$ cat config.mk
export PLATFORM = ihp-sg13g2
export DESIGN_NAME = bcd_dec_sched_flat
export DESIGN_NICKNAME = d
export VERILOG_FILES = /design/src/rtl/bcd_dec_sched_pkg.sv /design/src/rtl/bcd_dec_sched_if.sv /design/src/rtl/bcd_dec_sched_rr_pick9.sv /design/src/rtl/bcd_dec_sched.sv /design/src/flat_wrapper.sv
export SDC_FILE = /design/constraint.sdc
export NUM_CORES = 1
export LEC_CHECK = 0
export BUFFER_PORTS_ARGS = -buffer_cell sg13g2_buf_2
export CAP_MARGIN = 15
export CORE_MARGIN = 18
export CORE_UTILIZATION = 40
export CTS_CLUSTER_DIAMETER = 120
export DETAILED_ROUTE_END_ITERATION = 8
export GPL_TIMING_DRIVEN = 0
export PLACE_DENSITY = 0.63
export SKIP_CTS_REPAIR_TIMING = 1
export SYNTH_ARGS = -nofsm -noshare
export SYNTH_HDL_FRONTEND = slang
export SYNTH_SLANG_ARGS = --single-unit
export TNS_END_PERCENT = 10
$ cat constraint.sdc
create_clock -name clk -period 2.97 [get_ports clk]
set_clock_uncertainty 0.1 [all_clocks]
set_input_delay 0.4455 -clock clk [delete_from_list [all_inputs] [get_ports clk]]
set_output_delay 0.4455 -clock clk [all_outputs]
set_load 0.05 [all_outputs]
$ cat src/rtl/bcd_dec_sched_pkg.sv
// Shared constants, state encoding and index-to-code helper for the BCD
// decoder scheduler.
package bcd_sched_pkg;

    localparam int          NUM_REQ   = 9;
    localparam logic [3:0]  CODE_IDLE = 4'b0000;

    typedef enum logic [1:0] {
        ST_IDLE = 2'd0,
        ST_HOLD = 2'd1,
        ST_GAP  = 2'd2
    } state_t;

    // Decoder line i is selected by BCD code i+1; code 0000 blanks all lines.
    function automatic logic [3:0] idx_to_code(input logic [3:0] idx);
        return idx + 4'd1;
    endfunction

endpackage

$ cat src/rtl/bcd_dec_sched_if.sv
// Request/decoder-side signal bundle of the scheduler.
interface bcd_dec_sched_if;
    import bcd_sched_pkg::*;

    logic               en;
    logic [NUM_REQ-1:0] req;
    logic [3:0]         code;
    logic               busy;
    logic [3:0]         cur_idx;
    logic [NUM_REQ-1:0] ack;

    // Request side: drives enable and requests, observes service.
    modport master (
        output en, req,
        input  code, busy, cur_idx, ack
    );

    // Scheduler side.
    modport slave (
        input  en, req,
        output code, busy, cur_idx, ack
    );
endinterface

$ cat src/rtl/bcd_dec_sched_rr_pick9.sv
// Combinational round-robin picker: first set request at or above ptr,
// wrapping from index 8 back to 0.
module rr_pick9
    import bcd_sched_pkg::*;
(
    input  logic [NUM_REQ-1:0] req,
    input  logic [3:0]         ptr,
    output logic               any,
    output logic [3:0]         idx
);

    logic [3:0]         cand [NUM_REQ];
    logic [NUM_REQ-1:0] hit;

    // Candidate gi is the requester gi positions after the pointer (mod 9).
    genvar gi;
    generate
        for (gi = 0; gi < NUM_REQ; gi++) begin : g_rot
            logic [4:0] sum;
            assign sum       = {1'b0, ptr} + 5'(gi);
            assign cand[gi]  = (sum >= 5'(NUM_REQ)) ? 4'(sum - 5'(NUM_REQ)) : sum[3:0];
            assign hit[gi]   = req[cand[gi]];
        end
    endgenerate

    // Lowest rotation offset with a live request wins.
    always_comb begin
        any = |hit;
        idx = '0;
        for (int k = NUM_REQ - 1; k >= 0; k--) begin
            if (hit[k]) idx = cand[k];
        end
    end

endmodule

$ cat src/rtl/bcd_dec_sched.sv
// Round-robin scheduler sharing one BCD-to-decimal decoder among 9
// requesters: IDLE -> HOLD (dwell) -> GAP (blank + ack) -> IDLE.
module bcd_dec_sched
    import bcd_sched_pkg::*;
#(
    parameter int HOLD_CYCLES = 4,
    parameter int CNT_W       = 16
) (
    input  logic           clk,
    input  logic           rst_n,
    bcd_dec_sched_if.slave bus
);

    // A dwell of 0 would make no sense; it behaves like a dwell of 1.
    localparam int               HOLD_EFF = (HOLD_CYCLES < 1) ? 1 : HOLD_CYCLES;
    localparam logic [CNT_W-1:0] CNT_LOAD = CNT_W'(HOLD_EFF - 1);

    state_t             state_reg;
    logic [CNT_W-1:0]   cnt_reg;
    logic [3:0]         ptr_reg;
    logic [3:0]         code_reg;
    logic               busy_reg;
    logic [3:0]         idx_reg;
    logic [NUM_REQ-1:0] ack_reg;

    logic               pick_any;
    logic [3:0]         pick_idx;

    rr_pick9 u_pick (
        .req (bus.req),
        .ptr (ptr_reg),
        .any (pick_any),
        .idx (pick_idx)
    );

    // Scheduler FSM with dwell counter, fairness pointer and registered outputs.
    always_ff @(posedge clk or negedge rst_n) begin
        if (!rst_n) begin
            state_reg <= ST_IDLE;
            cnt_reg   <= '0;
            ptr_reg   <= '0;
            code_reg  <= CODE_IDLE;
            busy_reg  <= 1'b0;
            idx_reg   <= '0;
            ack_reg   <= '0;
        end else begin
            ack_reg <= '0;
            case (state_reg)
                ST_IDLE: begin
                    if (bus.en && pick_any) begin
                        state_reg <= ST_HOLD;
                        code_reg  <= idx_to_code(pick_idx);
                        idx_reg   <= pick_idx;
                        busy_reg  <= 1'b1;
                        cnt_reg   <= CNT_LOAD;
                    end else begin
                        code_reg  <= CODE_IDLE;
                        busy_reg  <= 1'b0;
                        idx_reg   <= '0;
                    end
                end
                ST_HOLD: begin
                    if (cnt_reg == '0) begin
                        // Dwell done: blank the decoder and pulse ack for one cycle.
                        state_reg        <= ST_GAP;
                        code_reg         <= CODE_IDLE;
                        ack_reg[idx_reg] <= 1'b1;
                        ptr_reg          <= (idx_reg == 4'(NUM_REQ - 1)) ? 4'd0 : idx_reg + 4'd1;
                    end else begin
                        cnt_reg <= cnt_reg - 1'b1;
                    end
                end
                ST_GAP: begin
                    state_reg <= ST_IDLE;
                    busy_reg  <= 1'b0;
                    idx_reg   <= '0;
                end
                default: begin
                    state_reg <= ST_IDLE;
                    code_reg  <= CODE_IDLE;
                    busy_reg  <= 1'b0;
                    idx_reg   <= '0;
                end
            endcase
        end
    end

    assign bus.code    = code_reg;
    assign bus.busy    = busy_reg;
    assign bus.cur_idx = idx_reg;
    assign bus.ack     = ack_reg;

endmodule

$ cat src/flat_wrapper.sv
// flat-port wrapper written by rule: the top's interface ports become plain ports
module bcd_dec_sched_flat import bcd_sched_pkg::*;
#(
    parameter int HOLD_CYCLES = 4,
    parameter int CNT_W       = 16
)
  (clk, rst_n, bus_en, bus_req, bus_code, bus_busy, bus_cur_idx, bus_ack);
  bcd_dec_sched_if bus_i ();
  input  logic clk;
  input  logic rst_n;
  input wire logic [$bits(bus_i.en)-1:0] bus_en;
  input wire logic [$bits(bus_i.req)-1:0] bus_req;
  output wire logic [$bits(bus_i.code)-1:0] bus_code;
  output wire logic [$bits(bus_i.busy)-1:0] bus_busy;
  output wire logic [$bits(bus_i.cur_idx)-1:0] bus_cur_idx;
  output wire logic [$bits(bus_i.ack)-1:0] bus_ack;
  assign bus_i.en = bus_en;
  assign bus_i.req = bus_req;
  assign bus_code = bus_i.code;
  assign bus_busy = bus_i.busy;
  assign bus_cur_idx = bus_i.cur_idx;
  assign bus_ack = bus_i.ack;
  bcd_dec_sched #(.HOLD_CYCLES(HOLD_CYCLES), .CNT_W(CNT_W)) u_core (.clk(clk), .rst_n(rst_n), .bus(bus_i));
endmodule
$ cat ihp-sg13g2_excerpts/config.mk
# Some lines of ihp-sg13g2/config.mk
# The design's config.mk overrides what is set with ?=.
export DONT_USE_CELLS += \
sg13g2_lgcp_1 \
sg13g2_sighold \
sg13g2_slgcp_1 \
sg13g2_dfrbp_2
export IO_PLACER_V ?= Metal2
export IO_PLACER_H ?= Metal3
export CORE_MARGIN ?= 17.5
export PLACE_DENSITY ?= 0.65
export MIN_ROUTING_LAYER    ?= Metal2
export MAX_ROUTING_LAYER    ?= Metal5
$ cat ihp-sg13g2_excerpts/tech.lef
# Some lines of ihp-sg13g2/lef/sg13g2_tech.lef
LAYER Metal2
  TYPE ROUTING ;
  DIRECTION VERTICAL ;
  PITCH 0.48 ;
  WIDTH 0.20 ;
END Metal2
LAYER Metal3
  TYPE ROUTING ;
  DIRECTION HORIZONTAL ;
  PITCH 0.42 ;
  WIDTH 0.20 ;
END Metal3
LAYER Metal4
  TYPE ROUTING ;
  DIRECTION VERTICAL ;
  PITCH 0.48 ;
  WIDTH 0.20 ;
END Metal4
LAYER Metal5
  TYPE ROUTING ;
  DIRECTION HORIZONTAL ;
  PITCH 0.42 ;
  WIDTH 0.20 ;
END Metal5
# Some lines of ihp-sg13g2/lef/sg13g2_stdcell.lef
SITE CoreSite
  CLASS CORE ;
  SIZE 0.48 BY 3.78 ;
END CoreSite
$ cat ihp-sg13g2_excerpts/setRC.tcl
# Some lines of ihp-sg13g2/setRC.tcl
# Resistance in kohm and capacitance in pF, per um of wire. Final timing uses extracted values instead.
set_layer_rc -layer Metal2 -resistance 2.53519E-03 -capacitance 1.69121E-04
set_layer_rc -layer Metal3 -resistance 1.54329E-03 -capacitance 1.82832E-04
set_layer_rc -layer Metal4 -resistance 6.31424E-04 -capacitance 1.66454E-04
set_layer_rc -layer Metal5 -resistance 6.84051E-04 -capacitance 8.57431E-05
set_wire_rc -signal -resistance 2.07259E-03 -capacitance 1.73072E-04
set_wire_rc -clock -resistance 2.48603E-03 -capacitance 1.44812E-04
$ cat ihp-sg13g2_excerpts/cells.lib
/* An excerpt, not the whole library; the values are those that the flow read. It holds, for a
   selection of cell families, the type with the most total area after synthesis. Some cells of the
   worst setup path after synthesis are included. Some of that path's arcs have their delay table,
   in full. Of an arc's conditions, only those that set its delay on the path are kept. Everything
   else is left out. */
/* ihp-sg13g2/lib/sg13g2_stdcell_typ_1p20V_25C.lib */
library (sg13g2_stdcell_typ_1p20V_25C) {
  delay_model : table_lookup;
  capacitive_load_unit (1,pf);
  leakage_power_unit : "1pW";
  time_unit : "1ns";
  voltage_unit : "1V";
  nom_temperature : 25;
  nom_voltage : 1.2;
  operating_conditions (sg13g2_stdcell_typ_1p20V_25C) {
    process : 1;
    temperature : 25;
    voltage : 1.2;
  }
  lu_table_template (TIMING_DELAY_7x7ds1) {
    variable_1 : input_net_transition;
    variable_2 : total_output_net_capacitance;
  }
  cell (sg13g2_a21o_1) {
    area : 12.7008;
    cell_leakage_power : 158.296;
    pin (X) {
      direction : "output";
      function : "((A1*A2)+B1)";
      timing () {
        related_pin : "A2";
        timing_sense : positive_unate;
        timing_type : combinational;
        when : "!B1";
        cell_rise (TIMING_DELAY_7x7ds1) {
          index_1 ("0.0186, 0.0966, 0.174, 0.3294, 0.6408, 1.263, 2.5074");
          index_2 ("0.001, 0.0234, 0.039, 0.0648, 0.108, 0.18, 0.3");
          values ( \
            "0.0846909, 0.155278, 0.199183, 0.271057, 0.390935, 0.59023, 0.922085", \
            "0.117911, 0.188922, 0.232824, 0.304773, 0.424575, 0.62442, 0.95584", \
            "0.142171, 0.214277, 0.258252, 0.330322, 0.450171, 0.649512, 0.981379", \
            "0.17877, 0.252846, 0.296815, 0.3688, 0.488619, 0.687889, 1.01985", \
            "0.232075, 0.311295, 0.355585, 0.427341, 0.546953, 0.74658, 1.07855", \
            "0.304253, 0.394796, 0.439326, 0.510855, 0.629981, 0.829792, 1.16153", \
            "0.400099, 0.509819, 0.556676, 0.629451, 0.749362, 0.949057, 1.28164" \
          );
        }
      }
    }
    pin (A1) {
      direction : "input";
      capacitance : 0.00271758;
    }
    pin (A2) {
      direction : "input";
      capacitance : 0.00280734;
    }
    pin (B1) {
      direction : "input";
      capacitance : 0.00263163;
    }
  }
  cell (sg13g2_dfrbpq_1) {
    area : 48.9888;
    cell_leakage_power : 510.516;
    pin (Q) {
      direction : "output";
      function : "IQ";
    }
    pin (CLK) {
      direction : "input";
      capacitance : 0.00276968;
    }
    pin (D) {
      direction : "input";
      capacitance : 0.00141962;
    }
    pin (RESET_B) {
      direction : "input";
      capacitance : 0.00508666;
    }
    ff (IQ,IQN) {
      clear : "RESET_B'";
      clocked_on : "CLK";
      next_state : "D";
    }
  }
  cell (sg13g2_inv_8) {
    area : 18.144;
    pin (Y) {
      direction : "output";
      function : "!(A)";
      timing () {
        related_pin : "A";
        timing_sense : negative_unate;
        timing_type : combinational;
        cell_fall (TIMING_DELAY_7x7ds1) {
          index_1 ("0.0186, 0.0966, 0.174, 0.3294, 0.6408, 1.263, 2.5074");
          index_2 ("0.001, 0.1872, 0.312, 0.5184, 0.864, 1.44, 2.4");
          values ( \
            "0.0159371, 0.0723144, 0.107146, 0.164706, 0.26106, 0.421597, 0.689141", \
            "0.0310848, 0.117886, 0.155919, 0.214725, 0.311194, 0.471667, 0.73927", \
            "0.0387197, 0.151832, 0.196554, 0.260868, 0.359994, 0.520693, 0.788143", \
            "0.0482215, 0.202612, 0.260273, 0.338249, 0.449549, 0.617043, 0.885419", \
            "0.0610033, 0.277622, 0.355669, 0.458757, 0.597622, 0.791836, 1.07819", \
            "0.0778976, 0.381385, 0.493128, 0.634615, 0.822966, 1.07065, 1.41234", \
            "0.0993741, 0.516814, 0.678424, 0.88408, 1.14375, 1.48657, 1.93235" \
          );
        }
      }
    }
    pin (A) {
      direction : "input";
      capacitance : 0.0224507;
    }
  }
  cell (sg13g2_mux2_1) {
    area : 18.144;
    cell_leakage_power : 246.339;
    pin (X) {
      direction : "output";
      function : "(!S*A0)+(S*A1)";
    }
    pin (A0) {
      direction : "input";
      capacitance : 0.00278055;
    }
    pin (A1) {
      direction : "input";
      capacitance : 0.00288461;
    }
    pin (S) {
      direction : "input";
      capacitance : 0.00505031;
    }
  }
  cell (sg13g2_nor2_1) {
    area : 7.2576;
    cell_leakage_power : 82.9235;
    pin (Y) {
      direction : "output";
      function : "!(A+B)";
    }
    pin (A) {
      direction : "input";
      capacitance : 0.00304068;
    }
    pin (B) {
      direction : "input";
      capacitance : 0.00291906;
    }
  }
  cell (sg13g2_nor4_2) {
    area : 21.7728;
    pin (Y) {
      direction : "output";
      function : "!(A+B+C+D)";
      timing () {
        related_pin : "B";
        timing_sense : negative_unate;
        timing_type : combinational;
        cell_rise (TIMING_DELAY_7x7ds1) {
          index_1 ("0.0186, 0.0966, 0.174, 0.3294, 0.6408, 1.263, 2.5074");
          index_2 ("0.001, 0.0468, 0.078, 0.1296, 0.216, 0.36, 0.6");
          values ( \
            "0.106402, 0.381209, 0.565723, 0.870422, 1.38039, 2.23012, 3.64633", \
            "0.131772, 0.407908, 0.592791, 0.898184, 1.40872, 2.25888, 3.6756", \
            "0.148284, 0.429142, 0.614416, 0.91995, 1.43094, 2.28123, 3.69725", \
            "0.171035, 0.469407, 0.655678, 0.961455, 1.47611, 2.32276, 3.73989", \
            "0.198486, 0.541047, 0.735455, 1.04524, 1.55715, 2.40812, 3.82583", \
            "0.229612, 0.652975, 0.869757, 1.19948, 1.724, 2.5772, 3.99471", \
            "0.283305, 0.82364, 1.08197, 1.45514, 2.02385, 2.90841, 4.33699" \
          );
        }
      }
    }
    pin (A) {
      direction : "input";
      capacitance : 0.00575888;
    }
    pin (B) {
      direction : "input";
      capacitance : 0.00571716;
    }
    pin (C) {
      direction : "input";
      capacitance : 0.00567206;
    }
    pin (D) {
      direction : "input";
      capacitance : 0.00553397;
    }
  }
  cell (sg13g2_o21ai_1) {
    area : 9.072;
    cell_leakage_power : 126.64;
    pin (Y) {
      direction : "output";
      function : "!((A1+A2)*B1)";
    }
    pin (A1) {
      direction : "input";
      capacitance : 0.00337155;
    }
    pin (A2) {
      direction : "input";
      capacitance : 0.0033406;
    }
    pin (B1) {
      direction : "input";
      capacitance : 0.00320963;
    }
  }
}
# After elaboration in Yosys (flattened, before gate mapping)
# Cells that the tools add are included.
[op_classes]
add_sub_neg = 20
n_lt_le_gt_ge = 20
n_eq_ne = 6
muxes = 54
bitwise_logic = 1
reduce_logical = 10
[op_table]
columns = ["cell", "count"]
rows = [
  ["2-to-1 mux 4 bit", 22],
  ["less-than comparator 4 x 5 -> 1 bit, second input constant", 10],
  ["greater-or-equal comparator 5 x 4 -> 1 bit, second input constant", 8],
  ["binary-select mux 1 bit (select 4 bit)", 9],
  ["subtractor 4 bit, second input constant", 9],
  ["2-to-1 mux 16 bit", 2],
  ["case mux 16 bit (2 select lines)", 1],
  ["adder 4 x 3 -> 5 bit, second input constant", 4],
  ["2-to-1 mux 9 bit", 2],
  ["zero test 16 bit", 1],
  ["subtractor 16 x 1 -> 16 bit, second input constant", 1],
  ["case mux 4 bit (3 select lines)", 1],
  ["2-to-1 mux 1 bit", 11],
  ["adder 4 x 2 -> 5 bit, second input constant", 2],
  ["OR reduction 9 bit", 1],
  ["adder 4 x 1 -> 4 bit, second input constant", 2],
  ["case mux 4 bit (2 select lines)", 1],
  ["AND reduction 2 bit", 3],
  ["adder 4 x 1 -> 5 bit, second input constant", 1],
  ["adder 4 x 4 -> 5 bit, second input constant", 1],
  ["demux 1 bit (select 4 bit)", 1],
  ["equality test 4 bit, second input constant", 1],
  ["greater-or-equal comparator 4 x 1 -> 1 bit, second input constant", 1],
  ["greater-or-equal comparator 4 bit, second input constant", 1],
  ["other kinds (12)", 15],
]
[word_totals]
register_bits = 40
out_inout_bits = 18
wordCells = 118

# Longest topological paths before layout
[depth]
ltp_word = 17
depth_mapped = 17

# Cells and area by module
# From an unflattened synthesis, not the netlist that was laid out.
[unflattened]
hier_cells = 529
hier_area_um2 = 6913.7
[modules_own_cells]
columns = ["module", "instances", "cells_each", "area_each_um2", "seq_area_each_um2"]
rows = [
  ["rr_pick9", 1, 338, 3519.3, 0.0],
  ["bcd_dec_sched", 1, 191, 3394.4, 1959.6],
]

# Worst setup path before layout
# No wires, ideal clock.
[synth_timing]
path_kind = "input -> register"
from = "in bus_req[0]"
to = "reg u_core.cnt_reg[3]"
setup_time_ps = 117
arrival_ps = 1986
required_ps = 2753
slack_ps = 768
stages = 14
n_path_buf = 3
cell_sequence = "buf_1 > mux4_1 > and2_1 > a22oi_1 > nand3_1 > nand3b_1 > nor4_2 > a21o_2 > buf_8 > and2_2 > buf_8 > inv_8 > o21ai_1 > a21o_1"
[synth_between]
elab_chain_len = 6
elab_cells_between_ends = 22
classes_between = "eq/ne: 1; mux: 18; reduce/logical: 3"
[synth_rtl]
columns = ["element", "line", "text"]
rows = [
  ["start: declaration", "flat_wrapper.sv:12", "input wire logic [$bits(bus_i.req)-1:0] bus_req;"],
  ["binary-select mux 1 bit (select 4 bit)", "bcd_dec_sched_rr_pick9.sv:22", "assign hit[gi] = req[cand[gi]];"],
  ["2-to-1 mux 1 bit (implied by the code)", "bcd_dec_sched_rr_pick9.sv:22", ""],
  ["OR reduction 9 bit (*)", "bcd_dec_sched_rr_pick9.sv:28", "any = |hit;"],
  ["logical AND 1 bit (*)", "bcd_dec_sched.sv:50", "if (bus.en && pick_any) begin"],
  ["!= test 2 x 1 -> 1 bit (no line) (*)", "-", ""],
  ["AND reduction 3 bit (no line) (*)", "-", ""],
  ["end signal: assignment", "bcd_dec_sched.sv:70", "cnt_reg <= cnt_reg - 1'b1;"],
  ["end: declaration", "bcd_dec_sched.sv:19", "logic [CNT_W-1:0] cnt_reg;"],
]
# Every way passes the cells marked *; elsewhere a longest branch is shown, timed or not. The select of a mux whose other input is x is not followed.
# A chain may end at the register's enable or synchronous reset.

# Worst setup path in the final report
[layout_timing]
from = "reg u_core.ptr_reg[3]"
to = "reg u_core.cnt_reg[3]"
[layout_between]
elab_chain_len = 9
elab_cells_between_ends = 57
classes_between = "add/sub: 17; order compare: 9; eq/ne: 1; mux: 27; reduce/logical: 3"
[layout_rtl]
columns = ["element", "line", "text"]
rows = [
  ["start: declaration", "bcd_dec_sched.sv:20", "logic [3:0] ptr_reg;"],
  ["start signal: assignment", "bcd_dec_sched.sv:68", "ptr_reg <= (idx_reg == 4'(NUM_REQ - 1)) ? 4'd0 : idx_reg + 4'd1;"],
  ["adder 4 x 1 -> 5 bit (tied with other cells)", "bcd_dec_sched_rr_pick9.sv:20", "assign sum = {1'b0, ptr} + 5'(gi);"],
  ["subtractor 4 bit or greater-or-equal comparator 5 x 4 -> 1 bit (tied branches)", "bcd_dec_sched_rr_pick9.sv:21", "assign cand[gi] = (sum >= 5'(NUM_REQ)) ? 4'(sum - 5'(NUM_REQ)) : sum[3:0];"],
  ["2-to-1 mux 4 bit", "bcd_dec_sched_rr_pick9.sv:21", ""],
  ["binary-select mux 1 bit (select 4 bit)", "bcd_dec_sched_rr_pick9.sv:22", ""],
  ["2-to-1 mux 1 bit (implied by the code)", "bcd_dec_sched_rr_pick9.sv:22", ""],
  ["OR reduction 9 bit (*)", "bcd_dec_sched_rr_pick9.sv:28", ""],
  ["logical AND 1 bit (*)", "bcd_dec_sched.sv:50", ""],
  ["!= test 2 x 1 -> 1 bit (no line) (*)", "-", ""],
  ["AND reduction 3 bit (no line) (*)", "-", ""],
]
# Marks and branches as above.

# Cells and area after synthesis, for the excerpt's cell types
[synth_cell_usage]
columns = ["cell_type", "count", "area_um2"]
rows = [
  ["dfrbpq_1", 40, 1959.6],
  ["o21ai_1", 67, 607.8],
  ["a21o_1", 44, 558.8],
  ["nor2_1", 50, 362.9],
  ["mux2_1", 17, 308.4],
  ["nor4_2", 4, 87.1],
  ["inv_8", 1, 18.1],
  ["types not in the excerpt (34)", 374, 3889.4],
  ["total", 597, 7792.2],
]

# Cell delays on the worst setup path before layout
# No wires, ideal clock.
[synth_path_start]
path_kind = "input -> register"
port_arrival_ns = 0.4455
[synth_path_arcs]
columns = ["cell_type", "arc", "edges", "input_slew_ns", "fanout", "output_load_pF", "arc_delay_ns", "t_out_ns"]
rows = [
  ["buf_1", "A to X", "fall to fall", 0.0000, 10, 0.0279, 0.1097, 0.5552],
  ["mux4_1", "A0 to X", "fall to fall", 0.0930, 2, 0.0056, 0.2070, 0.7622],
  ["and2_1", "B to X", "fall to fall", 0.0466, 1, 0.0030, 0.0795, 0.8418],
  ["a22oi_1", "A2 to Y", "fall to rise", 0.0223, 2, 0.0062, 0.0933, 0.9350],
  ["nand3_1", "B to Y", "rise to fall", 0.0969, 5, 0.0132, 0.1576, 1.0926],
  ["nand3b_1", "A_N to Y", "fall to fall", 0.1353, 2, 0.0086, 0.1641, 1.2567],
  ["nor4_2", "B to Y", "fall to rise", 0.1016, 2, 0.0058, 0.1621, 1.4189],
  ["a21o_2", "A1 to X", "rise to rise", 0.1169, 1, 0.0087, 0.1444, 1.5632],
  ["buf_8", "A to X", "rise to rise", 0.0385, 6, 0.0172, 0.0719, 1.6351],
  ["and2_2", "B to X", "rise to rise", 0.0231, 1, 0.0087, 0.1014, 1.7365],
  ["buf_8", "A to X", "rise to rise", 0.0379, 10, 0.0510, 0.0848, 1.8214],
  ["inv_8", "A to Y", "rise to fall", 0.0393, 6, 0.0159, 0.0251, 1.8465],
  ["o21ai_1", "B1 to Y", "fall to rise", 0.0160, 1, 0.0028, 0.0318, 1.8783],
  ["a21o_1", "A2 to X", "rise to rise", 0.0686, 1, 0.0014, 0.1073, 1.9855],
]
[synth_capture]
arrival_ns = 1.9855
required_ns = 2.7534
slack_ns = 0.7679

==> metrics <==
run status complete, no violations; nets 705; Worst IR Drop VDD 2190 µV; Die Y 176 µm; min-delay src u_core.bus.code[0]$_DFFE_PN0P_; CP max stage delay 0.23 ns; Metal2 wire length 9540 µm; Seq/Total Area, Yosys 25.1%; worst-case reg-to-reg path depth 19; Top FF cell, synth dfrbpq_1; Via density 7.27; Core Region 0.0189 mm²; Clock Latency Late Sink 0.17 ns; Metal3 wire len 8930 µm; WP data required 2.93 ns; XOR/XNOR Fraction of Synth Area 1.12%; # diodes 0; Metal2 GRT Util 23.6%; hold path cells 2; CP startpoint kind flop; post-synthesis simple-gate area fraction 33.1%; wire per inst 29.8 µm; max-fanout violation count 0; final hold slack 0.187 ns; worst r2r dst u_core.cnt_reg[3]$_DFFE_PN0P_; max FFs per register 16; Root Driver buf_8; Initial DRT Pass Iterations 4; Sequential Area 0.00196 mm²; share of cells above drive strength 1 14.3%; mux share of post-synthesis cell area 4.94%; Final period util 93.6%; pwr/cell area 136 mW/mm²; R2R Path Start u_core.ptr_reg[3]$_DFFE_PN0P_; die area 0.0308 mm²; Worst Tran Pin Value 0.300 ns; achievable clock frequency 360 MHz; Post-Synthesis Net Count 609; RSZ-0062 raised after global routing false; Max clock buf depth 2; Critical Path AT 2.74 ns; endpoint class of the critical path flop; Lkg Pwr 680 nW; Crit Path Max Fanout 8; Final Max Tran Viols 0; Design Area, Final 0.00870 mm²; GRT Metal4 Usage 0.250%; Yosys warnings 1; Fin. Hold Viols 0; DRT iter0 DRCs 610; multi-input logic area 0.00498 mm²; setup_tns 0 ns; Final min period 2.78 ns; Hold EP u_core.bus.code[0]$_DFFE_PN0P_; initial core utilization 41.1%; crit path max-delay cell type mux2_1; Max transition margin 88.0%; first-pass GRT wire length 32700 µm; crit path kind reg -> reg; Die Width 176 µm; flops & latches, synth 40; Layout fillers 1205; CTS Buf Count 9; post-synth top area share 25.1%; final WL 20600 µm; largest family of logic cells by synthesized area simple AND/OR/NAND/NOR gates; Tapcell Cnt 0; Final setup viols 0; port bufs 24; pin count of the biggest net entering global routing 9; Hold/Removal Path Class reg -> reg; clock-pin slew of the registers on the worst-case setup and hold paths 0.03 ns; area fraction in compound gates after synthesis 24.6%; antenna violations before repair 0; Area Overhead vs Synth 11.6%; gpl congestion 0.531; DRC violations left 0; CTS tree built; GR Util All Layers 9.16%; Avg Cell Area, Syn 13.1 µm²; most frequent cell after synthesis o21ai_1; busiest grt layer Metal2; I/O pin cnt 30; Metal4 WL 1910 µm; Post-DP HPWL 16500 µm; critical path, cell by cell buf_8, buf_1, nor2_1, buf_2, buf_1, mux2_1, a22oi_1, a22oi_1, a221oi_1, buf_2, and3_1, a21o_2, buf_8, and2_2, buf_8, buf_2, inv_8, o21ai_1, a21o_1; CTS sink count 40; Mapped Area 0.00779 mm²; Placed Area 0.00840 mm²; Unique masters post-synth 41; GR Util Metal3 13.9%; commonest cells in the netlist o21ai_1, nor2_1, a21o_1; biggest area consumer among synthesized cells dfrbpq_1; H-tree depth 3; synth top area cells dfrbpq_1, o21ai_1, a21o_1; row count 36; GRT overflow 0; number of global-route vias before repair 4779; DRT antenna net count 0; Vias 5023; r2r setup slk 0.19 ns; Max-Cap Viols 0; Power, Total 1.18 mW; Mapped Cells 597
==> worst max-delay path by stage <==
stage / start / endpoint / slack (ns) / depth (start not counted)
6_report: u_core.ptr_reg[3]$_DFFE_PN0P_ / u_core.cnt_reg[3]$_DFFE_PN0P_ / 0.19 / 19
4_1_cts: u_core.ptr_reg[2]$_DFFE_PN0P_ / u_core.cnt_reg[3]$_DFFE_PN0P_ / -0.30 / 19
5_1_grt: u_core.ptr_reg[0]$_DFFE_PN0P_ / u_core.cnt_reg[3]$_DFFE_PN0P_ / 0.04 / 20
3_5_place_dp: u_core.ptr_reg[2]$_DFFE_PN0P_ / u_core.cnt_reg[7]$_DFFE_PN0P_ / -0.27 / 18
3_3_place_gp: bus_req[7] / u_core.bus.code[2]$_DFFE_PN0P_ / 0.29 / 14
2_1_floorplan: bus_req[0] / u_core.cnt_reg[3]$_DFFE_PN0P_ / 0.77 / 14
==> layout make-up <==
type | instances | area share, %
inverters | 12 | 1.02
plain buffers | 65 | 8.93
flip-flops and latches | 40 | 22.5
repair buffers | 85 | 7.80
clock buffers | 9 | 2.44
multi-input cells | 480 | 57.3
==> per-layer routing <==
| metal | share of wire [%] | up-vias |
|---|---|---|
| Metal1 | - | 2350 |
| Metal2 | 46 | 2325 |
| Metal3 | 43 | 325 |
| Metal4 | 9.3 | 23 |
| Metal5 | 1.1 | - |
==> power by group <==
part           total, mW  switching (mW)  internal, mW
registers          0.712         0.00120         0.711
clock network      0.355           0.132         0.222
logic              0.114          0.0695        0.0440
total               1.18           0.203         0.977
==> placed cells by master (no fill, tap or decap), drive strengths merged, types with 6 or more instances in the layout <==
cell type	synthesis	layout
a21o	45	45
a21oi	34	34
a221oi	16	16
a22oi	18	18
and2	18	18
and3	9	9
buf	65	159
dfrbpq	40	40
inv	12	12
mux2	17	17
nand2	44	44
nand2b	23	23
nand3	28	28
nand3b	14	14
nand4	7	7
nor2	51	51
nor2b	24	24
nor3	14	14
nor4	15	15
o21ai	67	67
or2	14	14
or4	6	6
==> kinds of logic (layout without fill, tap and decap cells) <==
group,count (synthesis),after routing
xor gates and xnor gates,6,6
AOI/OAI and AO/OA,180,180
buffers and inverters,77,171
DFF,40,40
muxes,19,19
and+or+nand+nor,275,275
==> worst max-delay path: cells and delay by family, from the launching register on <==
family	cells	cell delay, ns
flip-flops	1	0.20
AND/OR/NAND/NOR	3	0.37
multiplexers	1	0.23
AO/OA/AOI/OAI	6	0.71
buffers and inverters	9	1.06
==> per-stage QoR <==
| stage | utilization, % | setup WS, ns | cells |
|---|---|---|---|
| after floorplan | - | 0.768 | 597 |
| after global placement | 42.3 | 0.287 | 621 |
| after detailed placement | 44.4 | -0.268 | 675 |
| after CTS | 45.5 | -0.295 | 684 |
| after global routing | 45.9 | 0.0421 | 691 |
| final | 45.9 | 0.189 | 691 |
(Power assumes the default switching activity.)
